**src/rtl/data_mem_pkg.sv**
```systemverilog
// Shared types and constants for the data memory controller.
package data_mem_pkg;

  typedef enum logic {
    IDLE = 1'b0,
    FILL = 1'b1
  } state_t;

  localparam logic PORT_A = 1'b0;
  localparam logic PORT_B = 1'b1;

  localparam int unsigned WORD_BYTES = 4;

endpackage

```
**src/rtl/rr_arbiter2.sv**
```systemverilog
// Two-way round-robin arbiter: the port that did not win last time wins a tie.
module rr_arbiter2
  import data_mem_pkg::*;
(
  input  logic       clk,
  input  logic       rst,
  input  logic       en,
  input  logic [1:0] req,
  output logic [1:0] gnt
);

  logic last_gnt;

  // One-hot grant; a tie goes to the port not recorded in last_gnt.
  always_comb begin
    gnt = '0;
    if (en) begin
      if (req[PORT_A] && req[PORT_B]) begin
        if (last_gnt == PORT_B) gnt[PORT_A] = 1'b1;
        else                    gnt[PORT_B] = 1'b1;
      end else begin
        gnt = req;
      end
    end
  end

  // Remember the winner only when a grant is actually issued.
  always_ff @(posedge clk) begin
    if (rst) begin
      last_gnt <= PORT_B;
    end else if (gnt[PORT_A]) begin
      last_gnt <= PORT_A;
    end else if (gnt[PORT_B]) begin
      last_gnt <= PORT_B;
    end
  end

endmodule

```
**src/rtl/data_mem_ctrl.sv**
```systemverilog
// Data memory controller: arbitrates two word ports and runs the power-on fill.
module data_mem_ctrl
  import data_mem_pkg::*;
#(
  parameter int unsigned MEM_BYTES  = 44,
  parameter logic [31:0] FILL_VALUE = 32'd1
) (
  input  logic        clk,
  input  logic        rst,
  input  logic        Start,
  output logic        Busy,
  input  logic        AReq,
  input  logic        AWe,
  input  logic [31:0] AAddr,
  input  logic [31:0] AWData,
  output logic        AGnt,
  output logic [31:0] ARData,
  output logic        AValid,
  output logic        AErr,
  input  logic        BReq,
  input  logic        BWe,
  input  logic [31:0] BAddr,
  input  logic [31:0] BWData,
  output logic        BGnt,
  output logic [31:0] BRData,
  output logic        BValid,
  output logic        BErr,
  output logic [31:0] MemAddress,
  output logic [31:0] MemWriteData,
  output logic        MemWrite,
  output logic        MemRead,
  input  logic [31:0] MemReadData
);

  localparam logic [31:0] LAST_ADDR = 32'(MEM_BYTES - WORD_BYTES);

  state_t      state, state_next;
  logic [31:0] fill_ptr, fill_ptr_next;
  logic [1:0]  gnt;
  logic        sel_we;
  logic [31:0] sel_addr;
  logic [31:0] sel_wdata;
  logic        legal;

  rr_arbiter2 u_arb (
    .clk (clk),
    .rst (rst),
    .en  (state == IDLE),
    .req ({BReq, AReq}),
    .gnt (gnt)
  );

  assign AGnt = gnt[PORT_A];
  assign BGnt = gnt[PORT_B];

  // Select the granted port's access and check its legality.
  always_comb begin
    sel_we    = gnt[PORT_B] ? BWe    : AWe;
    sel_addr  = gnt[PORT_B] ? BAddr  : AAddr;
    sel_wdata = gnt[PORT_B] ? BWData : AWData;
    legal     = (sel_addr[1:0] == 2'b00) && (sel_addr <= LAST_ADDR);
  end

  // Next-state logic and memory-side outputs for fill and granted accesses.
  always_comb begin
    state_next    = state;
    fill_ptr_next = fill_ptr;
    MemAddress    = '0;
    MemWriteData  = '0;
    MemWrite      = 1'b0;
    MemRead       = 1'b0;
    case (state)
      IDLE: begin
        if (Start) begin
          state_next    = FILL;
          fill_ptr_next = '0;
        end
        // A grant issued alongside Start still completes this cycle.
        if (|gnt) begin
          MemAddress   = sel_addr;
          MemWriteData = sel_wdata;
          MemWrite     = legal & sel_we;
          MemRead      = legal & ~sel_we;
        end
      end
      FILL: begin
        MemWrite      = 1'b1;
        MemAddress    = fill_ptr;
        MemWriteData  = FILL_VALUE;
        fill_ptr_next = fill_ptr + 32'(WORD_BYTES);
        if (fill_ptr == LAST_ADDR) state_next = IDLE;
      end
      default: state_next = IDLE;
    endcase
  end

  // State, fill pointer and Busy flag.
  always_ff @(posedge clk) begin
    if (rst) begin
      state    <= IDLE;
      fill_ptr <= '0;
      Busy     <= 1'b0;
    end else begin
      state    <= state_next;
      fill_ptr <= fill_ptr_next;
      Busy     <= (state_next == FILL);
    end
  end

  // Per-port read data, valid and error pulses, one cycle after the grant.
  always_ff @(posedge clk) begin
    if (rst) begin
      ARData <= '0;
      AValid <= 1'b0;
      AErr   <= 1'b0;
      BRData <= '0;
      BValid <= 1'b0;
      BErr   <= 1'b0;
    end else begin
      AValid <= gnt[PORT_A] & ~AWe;
      AErr   <= gnt[PORT_A] & ~legal;
      BValid <= gnt[PORT_B] & ~BWe;
      BErr   <= gnt[PORT_B] & ~legal;
      if (gnt[PORT_A] && !AWe) ARData <= legal ? MemReadData : '0;
      if (gnt[PORT_B] && !BWe) BRData <= legal ? MemReadData : '0;
    end
  end

endmodule

```
**config.mk**
```make
export PLATFORM = asap7
export DESIGN_NAME = data_mem_ctrl
export DESIGN_NICKNAME = d
export VERILOG_FILES = /design/src/rtl/data_mem_pkg.sv /design/src/rtl/rr_arbiter2.sv /design/src/rtl/data_mem_ctrl.sv
export SDC_FILE = /design/constraint.sdc
export NUM_CORES = 1
export LEC_CHECK = 0
export BUFFER_PORTS_ARGS = -buffer_cell BUFx2_ASAP7_75t_R
export CORE_MARGIN = 1
export CORE_UTILIZATION = 50
export CORNER = BC
export CTS_CLUSTER_SIZE = 8
export DETAILED_ROUTE_END_ITERATION = 12
export PLACE_DENSITY_LB_ADDON = 0.1
export RECOVER_POWER = 50
export SYNTH_ARGS = -nofsm -noshare
export SYNTH_HDL_FRONTEND = slang
export SYNTH_HIERARCHICAL = 1
export SYNTH_MINIMUM_KEEP_SIZE = 0
export SYNTH_SLANG_ARGS = --single-unit
```
**constraint.sdc**
```tcl
# times in ps, capacitances in fF
create_clock -name clk -period 585 [get_ports clk]
set_input_delay 29.25 -clock clk [delete_from_list [all_inputs] [get_ports clk]]
set_output_delay 29.25 -clock clk [all_outputs]
set_load 0.5 [all_outputs]
```
==> results by group, run 1 <==
Clock network
  • CTS Sinks: 100
  • CTS tree: done
  • H-tree depth: 3
  • Clock slew at reported path FFs: ~23 ps
  • Clock Tree Root: BUFx4
  • CTS Buffer Depth: 2
  • Worst skew pair latency: about 50 ps
  • TritonCTS buffer count: 9

Drt
  • DRC violations left: 0
  • M4 Wirelength: 325 microns
  • M2 wire length: 940 microns
  • Via/cell ratio: between 7 and 8
  • Routed len/inst: about 2.2 microns
  • Drt total wl: 2680 microns
  • DRT iter0 DRCs: 256
  • Routed Antenna Nets: 0
  • DR vias: between 8000 and 9000
  • Routed wl M3: about 1200 microns
  • Uppermost layer routed: M5
  • Drt first pass iters: 4

Outcome
  • Status: finished, violations left
  • Failing checks: max-capacitance violations

Pwr
  • Sequential Power Share: 0.455
  • Leakage: between 70 and 80 nW
  • Internal: slightly above 0.4 mW
  • Logic pwr share: 0.248
  • NetSw: between 0.15 and 0.2 mW
  • Worst VDD drop: between 1.5 and 2 mV
  • Sw Ratio: 0.284
  • Clock power frac: 0.296
  • Pwr/cell area: around 4900 nW/um^2

Setup path
  • CP Capture Type: output port
  • CP Data Required Time: between 500 and 600 ps
  • Cell depth of the worst flop-to-flop path: 8
  • Worst flop-to-flop path endpoint: ARData[3]
  • Max FO, Critical Path: 49
  • Reg-to-reg slack, setup: around 97 ps
  • Setup crit start kind: flop
  • CP Class: flop to output port
  • Worst path arrival time: around 500 ps
  • RR Startpoint: state

Yosys
  • Mean Syn Cell Area: 0.113 sq um
  • Synth Cell Area: between 90 and 100 sq um
  • Most common flop cell mapped by yosys: DFFHQNx1
  • Register bit total from synthesis: 100
  • Yosys warning total: 33
  • Syn Nets: a little under 1000
  • Register area share after synthesis: 0.317
  • Cells after Synth: roughly 800
  • Asr flop ratio synth: 0
  • Cell variety after synth: 31

Final layout
  • Share of layout cells above drive strength 1: 0.445
  • Final core occ: 0.649
  • Fin nets: approximately 1300
  • Fill cells: roughly 1100
  • Diode count: 0
  • Area Overhead vs Synth: 26.2%
  • Post-route cell area: between 100 and 150 sq um

Run
  • Max cap viols: 1

GRT
  • First-pass GRT wire length: approximately 4100 microns
  • Vias in the first global route: around 8000
  • Largest net degree at the start of global routing: 62
  • Grt total ovfl: 0
  • Global Route Usage Sum: 0.129

Die
  • DIE WIDTH: roughly 16 microns
  • CORE AREA: 179 sq um
  • DIE HEIGHT: between 15 and 20 microns
  • Full die area: 242 sq um
  • I/O pin cnt: about 300
  • Num rows: 49
  • Initial Util: 0.515

Placement
  • # port buffers: approximately 300
  • Placer Congestion: 0.582
  • Post-DP HPWL: 1980 microns
  • Placed cell area: between 100 and 150 sq um

STA
  • Unrepaired setup endpoints after global routing: no
  • Tmin final: a little over 500 ps
  • Sum of negative setup slack: 0 ps
  • Final Hold Viols: 0
  • Max Freq: 1940 MHz
  • Max Slew Vio Count: 0
  • Slew headroom: 0.0683
  • Slew @ Worst Pin: 298 ps
  • # setup viols final: 0
  • Period utilization: 0.883
  • Worst Skew: 3.70 ps

Min path
  • Worst hold path type: primary input to flop
  • Hold_sp: MemReadData[17]
  • Hold depth: 3
  • Min-Delay Endpoint: BRData[17]
placed cells by master, fill, tap and decap left out, types with 3 or more instances in the layout:
master / instances
AND4x1: 70
INVx1: 106
OR4x1: 14
AOI21x1: 7
OA211x2: 9
AO22x1: 4
AO21x1: 115
OR2x2: 13
OR3x1: 19
NOR2x1: 46
BUFx2: 331
AO221x1: 27
AND3x1: 48
AND5x1: 5
OR5x1: 18
NAND2x1: 6
DFFHQNx1: 100
OAI22x1: 3
XNOR2x2: 3
OAI21x1: 10
NOR3x1: 3
OA21x2: 30
BUFx3: 5
BUFx4: 9
AND2x2: 80
state kept, by name, summed over array words and instances, names as in the netlist:
register / count
fill_ptr: 30
ARData: 32
state: 1
AValid: 1
BRData: 32
u_arb/last_gnt: 1
BErr: 1
AErr: 1
BValid: 1
synthesized netlist by cell type, types with 2 or more instances:
master	number	area share
OR3x1	18	0.017
AND3x1	48	0.046
OR3x2	2	0.0022
BUFx2	67	0.053
OR4x1	13	0.014
AO22x1	4	0.0057
OAI22x1	3	0.0048
AND5x1	5	0.0063
DFFHQNx1	100	0.32
NOR3x1	3	0.0052
OAI21x1	10	0.013
OA21x2	30	0.033
AO221x1	27	0.043
AND2x2	80	0.076
OA211x2	9	0.011
OR2x2	13	0.012
INVx1	106	0.050
AO21x1	115	0.11
OR5x1	18	0.023
AND4x1	70	0.078
BUFx3	2	0.0019
NOR2x1	46	0.044
XNOR2x2	3	0.0052
AOI22x1	2	0.0032
AOI211x1	2	0.0038
NAND2x1	6	0.0057
AOI21x1	7	0.0089
metal layers:
layer,global-route usage,vias to the layer above
M1,-,3415
M2,0.288,4448
M3,0.240,725
M4,0.0474,222
M5,0.0563,0
M6,0,0
M7,0,-
worst max-delay path, stage by stage (launching register included):
cell and delay (ps):
DFFHQNx1 37, BUFx2 47, OA211x2 82, INVx1 87, BUFx3 44, AND2x2 42, AO221x1 32, OA21x2 17
BUFx2 13
logic make-up (layout without fill, tap and decap cells):
group | count (synthesis) | after routing | synth area share
AND/OR/NAND/NOR | 323 | 323 | 0.331
AO/OA/AOI/OAI | 211 | 211 | 0.240
buffers and inverters | 176 | 457 | 0.107
flip-flops | 100 | 100 | 0.317
XOR/XNOR | 3 | 3 | 0.00523
power groups by stage:
stage	clock network, mW	logic (mW)	registers [mW]
global route	0.174	0.147	0.258
finish	0.168	0.141	0.258
floorplan	0	0.0864	0.269
global placement	0	0.137	0.269
detailed placement	0	0.137	0.269
CTS	0.168	0.140	0.258
worst max-delay path by stage:
| stage | slack [ps] | endpoint | from |
|---|---|---|---|
| global route | 50 | MemAddress[30] | state |
| detailed placement | 122 | ARData[28] | state |
| global placement | 128 | ARData[27] | state |
| floorplan | 324 | BRData[10] | state |
| finish | 68 | MemAddress[23] | state |
| CTS | 95 | MemAddress[30] | state |
layout make-up:
type                    count  area [sq um]  share of cell area
multi-input cells         537          52.9               0.456
flip-flops and latches    100          29.2               0.251
repair buffers            335          24.5               0.211
inverters                 106          4.64              0.0400
well taps                  98          2.86              0.0246
clock buffers              13          1.66              0.0143
clock inverters             3         0.306             0.00264
per-stage QoR:
step / setup slack [ps] / power, mW / hold WS [ps] / instances
floorplan: 324 / 0.355 / 36.3 / 813
global placement: 128 / 0.405 / 49.2 / 1152
detailed placement: 122 / 0.405 / 49.6 / 1152
CTS: 95.4 / 0.566 / 0.0296 / 1187
global route: 49.5 / 0.579 / 0.202 / 1192
finish: 68.4 / 0.566 / 1.19 / 1192
timing repair:
item                                    CTS  global route
hold endpoints to repair                 31             5
hold buffers                             19             5
endpoints found under the setup margin    0             0
setup buffers                             0             0
gates resized for setup                   0             0
Note: power is estimated with default switching activity, not from simulation.
==> inputs of run 2 (changes only) <==
Settings changed: GPL_TIMING_DRIVEN set to 0.
==> results by group, run 2 (synthesized netlist as in run 1, its figures left out) <==
Die
  • Num rows: 49 (unchanged)
  • DIE HEIGHT: 15.6 microns (unchanged)
  • CORE AREA: 179 sq um (unchanged)
  • Full die area: 242 sq um (unchanged)
  • DIE WIDTH: 15.6 microns (unchanged)
  • Initial Util: 0.515 (unchanged)
  • I/O pin cnt: 304 (unchanged)

Clock network
  • CTS tree: done (unchanged)
  • CTS Sinks: 100 (unchanged)
  • H-tree depth: 3 (unchanged)
  • Post-cts sizing count: 0 (unchanged)
  • Worst skew pair latency: 50 ps (about the same)
  • CTS Buffer Depth: 2 (unchanged)
  • Clock Tree Root: BUFx4 (unchanged)
  • TritonCTS buffer count: 9 (unchanged)
  • Post-CTS setup buffers: 0 (unchanged)
  • Cts hold-fix bufs: 13 (was 19)
  • Clock slew at reported path FFs: 21 ps (was 23 ps)

STA
  • Tmin final: 383 ps (was 517 ps)
  • Sum of negative setup slack: 0 ps (unchanged)
  • Worst Skew: 3.40 ps (was 3.70 ps)
  • # setup viols final: 0 (unchanged)
  • Max Freq: 2610 MHz (was 1940 MHz)
  • Max Slew Vio Count: 0 (unchanged)
  • Slew @ Worst Pin: 51.0 ps (was 298 ps)
  • Period utilization: 0.655 (was 0.883)
  • Slew headroom: 0.841 (was 0.0683)
  • Unrepaired setup endpoints after global routing: no (unchanged)
  • Final Hold Viols: 0 (unchanged)

Placement
  • Placer Congestion: 0.599 (was 0.582)
  • Dpl cells: 1214 (was 1152)
  • Post-DP HPWL: 2340 microns (was 1980 microns)
  • # port buffers: 303 (unchanged)
  • Placed cell area: 117 sq um (was 112 sq um)

Pwr
  • Sequential Power Share: 0.446 (was 0.455)
  • Logic pwr share: 0.262 (was 0.248)
  • Leakage: 76.4 nW (was 72.9 nW)
  • NetSw: 0.160 mW (was 0.161 mW)
  • Worst VDD drop: 1.22 mV (was 1.66 mV)
  • Internal: 0.419 mW (was 0.405 mW)
  • Pwr/cell area: 4790 nW/um^2 (was 4880 nW/um^2)
  • Clock power frac: 0.292 (was 0.296)
  • Sw Ratio: 0.277 (was 0.284)

Drt
  • Drt first pass iters: 4 (unchanged)
  • DRT iter0 DRCs: 253 (was 256)
  • Routed len/inst: 2.30 microns (was 2.24 microns)
  • DR vias: 9259 (was 8810)
  • Drt total wl: 2890 microns (was 2680 microns)
  • DRC violations left: 0 (unchanged)
  • Routed Antenna Nets: 0 (unchanged)
  • Via/cell ratio: 7.35 (was 7.39)

GRT
  • Largest net degree at the start of global routing: 16 (was 62)
  • Grt total ovfl: 0 (unchanged)
  • Global Route Usage Sum: 0.140 (was 0.129)
  • First-pass GRT wire length: 4350 microns (was 4070 microns)
  • Vias in the first global route: 8452 (was 8046)

Outcome
  • Status: finished clean (was finished, violations left)

Final layout
  • Biggest regs: ARData (32), BRData (32), fill_ptr (30) (unchanged)
  • Diode count: 0 (unchanged)
  • Fin nets: 1324 (was 1256)
  • Post-route cell area: 121 sq um (was 116 sq um)
  • Non-filler cells, final: 1260 (was 1192)
  • Final core occ: 0.677 (was 0.649)
  • Area Overhead vs Synth: 31.6% (was 26.2%)
  • Share of layout cells above drive strength 1: 0.478 (was 0.445)
  • Commonest non-fill, non-tap cell in the layout: BUFx2 (unchanged)
  • Most frequent cells in the layout: 405 x BUFx2, 115 x AO21x1, 106 x INVx1 (was 331 x BUFx2, 115 x AO21x1, 106 x INVx1)

Setup path
  • Max FO, Critical Path: 10 (was 49)
  • Setup crit start kind: flop (unchanged)
  • RR Startpoint: state (unchanged)
  • Reg-to-reg slack, setup: 267 ps (was 97 ps)
  • Worst flop-to-flop path endpoint: BRData[27] (was ARData[3])
  • CP Capture Type: output port (unchanged)
  • Crit path from: state (unchanged)
  • Worst path arrival time: 354 ps (was 487 ps)
  • Cell depth of the worst flop-to-flop path: 9 (was 8)
  • CP Class: flop to output port (unchanged)
  • CP Capture Point: MemRead (was MemAddress[23])
  • CP Data Required Time: 556 ps (about the same)

Run
  • Max cap viols: 0 (was 1)

Min path
  • Worst hold path type: primary input to flop (unchanged)
-- run 2: changes by cell type in the layout (fill, tap and decap cells not counted), sizes merged --
cell,before,now
INV,109,108
BUF,348,417
-- run 2: layout make-up --
cell class,instances,area [sq um]
flip-flops and latches,100,29.2
clock buffers,14,1.85
fillers,1023,57.7
multi-input cells,537,52.9
well taps,98,2.86
plain buffers,70,5.10
clock inverters,2,0.146
inverters,106,4.64
repair buffers,333,24.3
-- run 2: how the worst min path moves through the flow --
stage	start	to	slack [ps]	cells after the start
after floorplan	BWe	BValid	36	2
after global placement	ARData[7]	ARData[7]	49	2
after detailed placement	ARData[7]	ARData[7]	49	2
after CTS	MemReadData[29]	BRData[29]	0.02	3
after global routing	AWe	AValid	0.4	3
final	MemReadData[22]	BRData[22]	2	3
-- run 2: stage by stage --
step | setup slack (ps) | hold slack [ps] | total power, mW
floorplan | 324 | 36.3 | 0.355
global placement | 269 | 49.1 | 0.415
CTS | 212 | 0.0156 | 0.576
finish | 202 | 1.62 | 0.579
detailed placement | 268 | 49.5 | 0.415
global route | 191 | 0.371 | 0.593
-- run 2: layer usage --
layer / track usage / up-vias / wire length [microns]
M1: - / 3551 / -
M5: 0.0490 / 2 / 173
M4: 0.0569 / 229 / 378
M7: 0 / - / 0
M2: 0.298 / 4655 / 968
M3: 0.279 / 822 / 1370
M6: 0 / 0 / 0
-- run 2: power by group through the flow --
stage | Combinational [mW] | Sequential, mW | Clock, mW
2_1_floorplan | 0.0864 | 0.269 | 0
3_3_place_gp | 0.147 | 0.269 | 0
3_5_place_dp | 0.147 | 0.269 | 0
4_1_cts | 0.149 | 0.258 | 0.169
5_1_grt | 0.157 | 0.258 | 0.177
6_report | 0.152 | 0.258 | 0.169
-- run 2: critical path, stage by stage (launching register included) --
cell and delay, ps:
DFFHQNx1 50, OA211x2 36, INVx1 23, BUFx2 33, OR5x1 38, AOI22x1 13
AND4x1 35, BUFx2 30, AND4x1 25, BUFx2 15
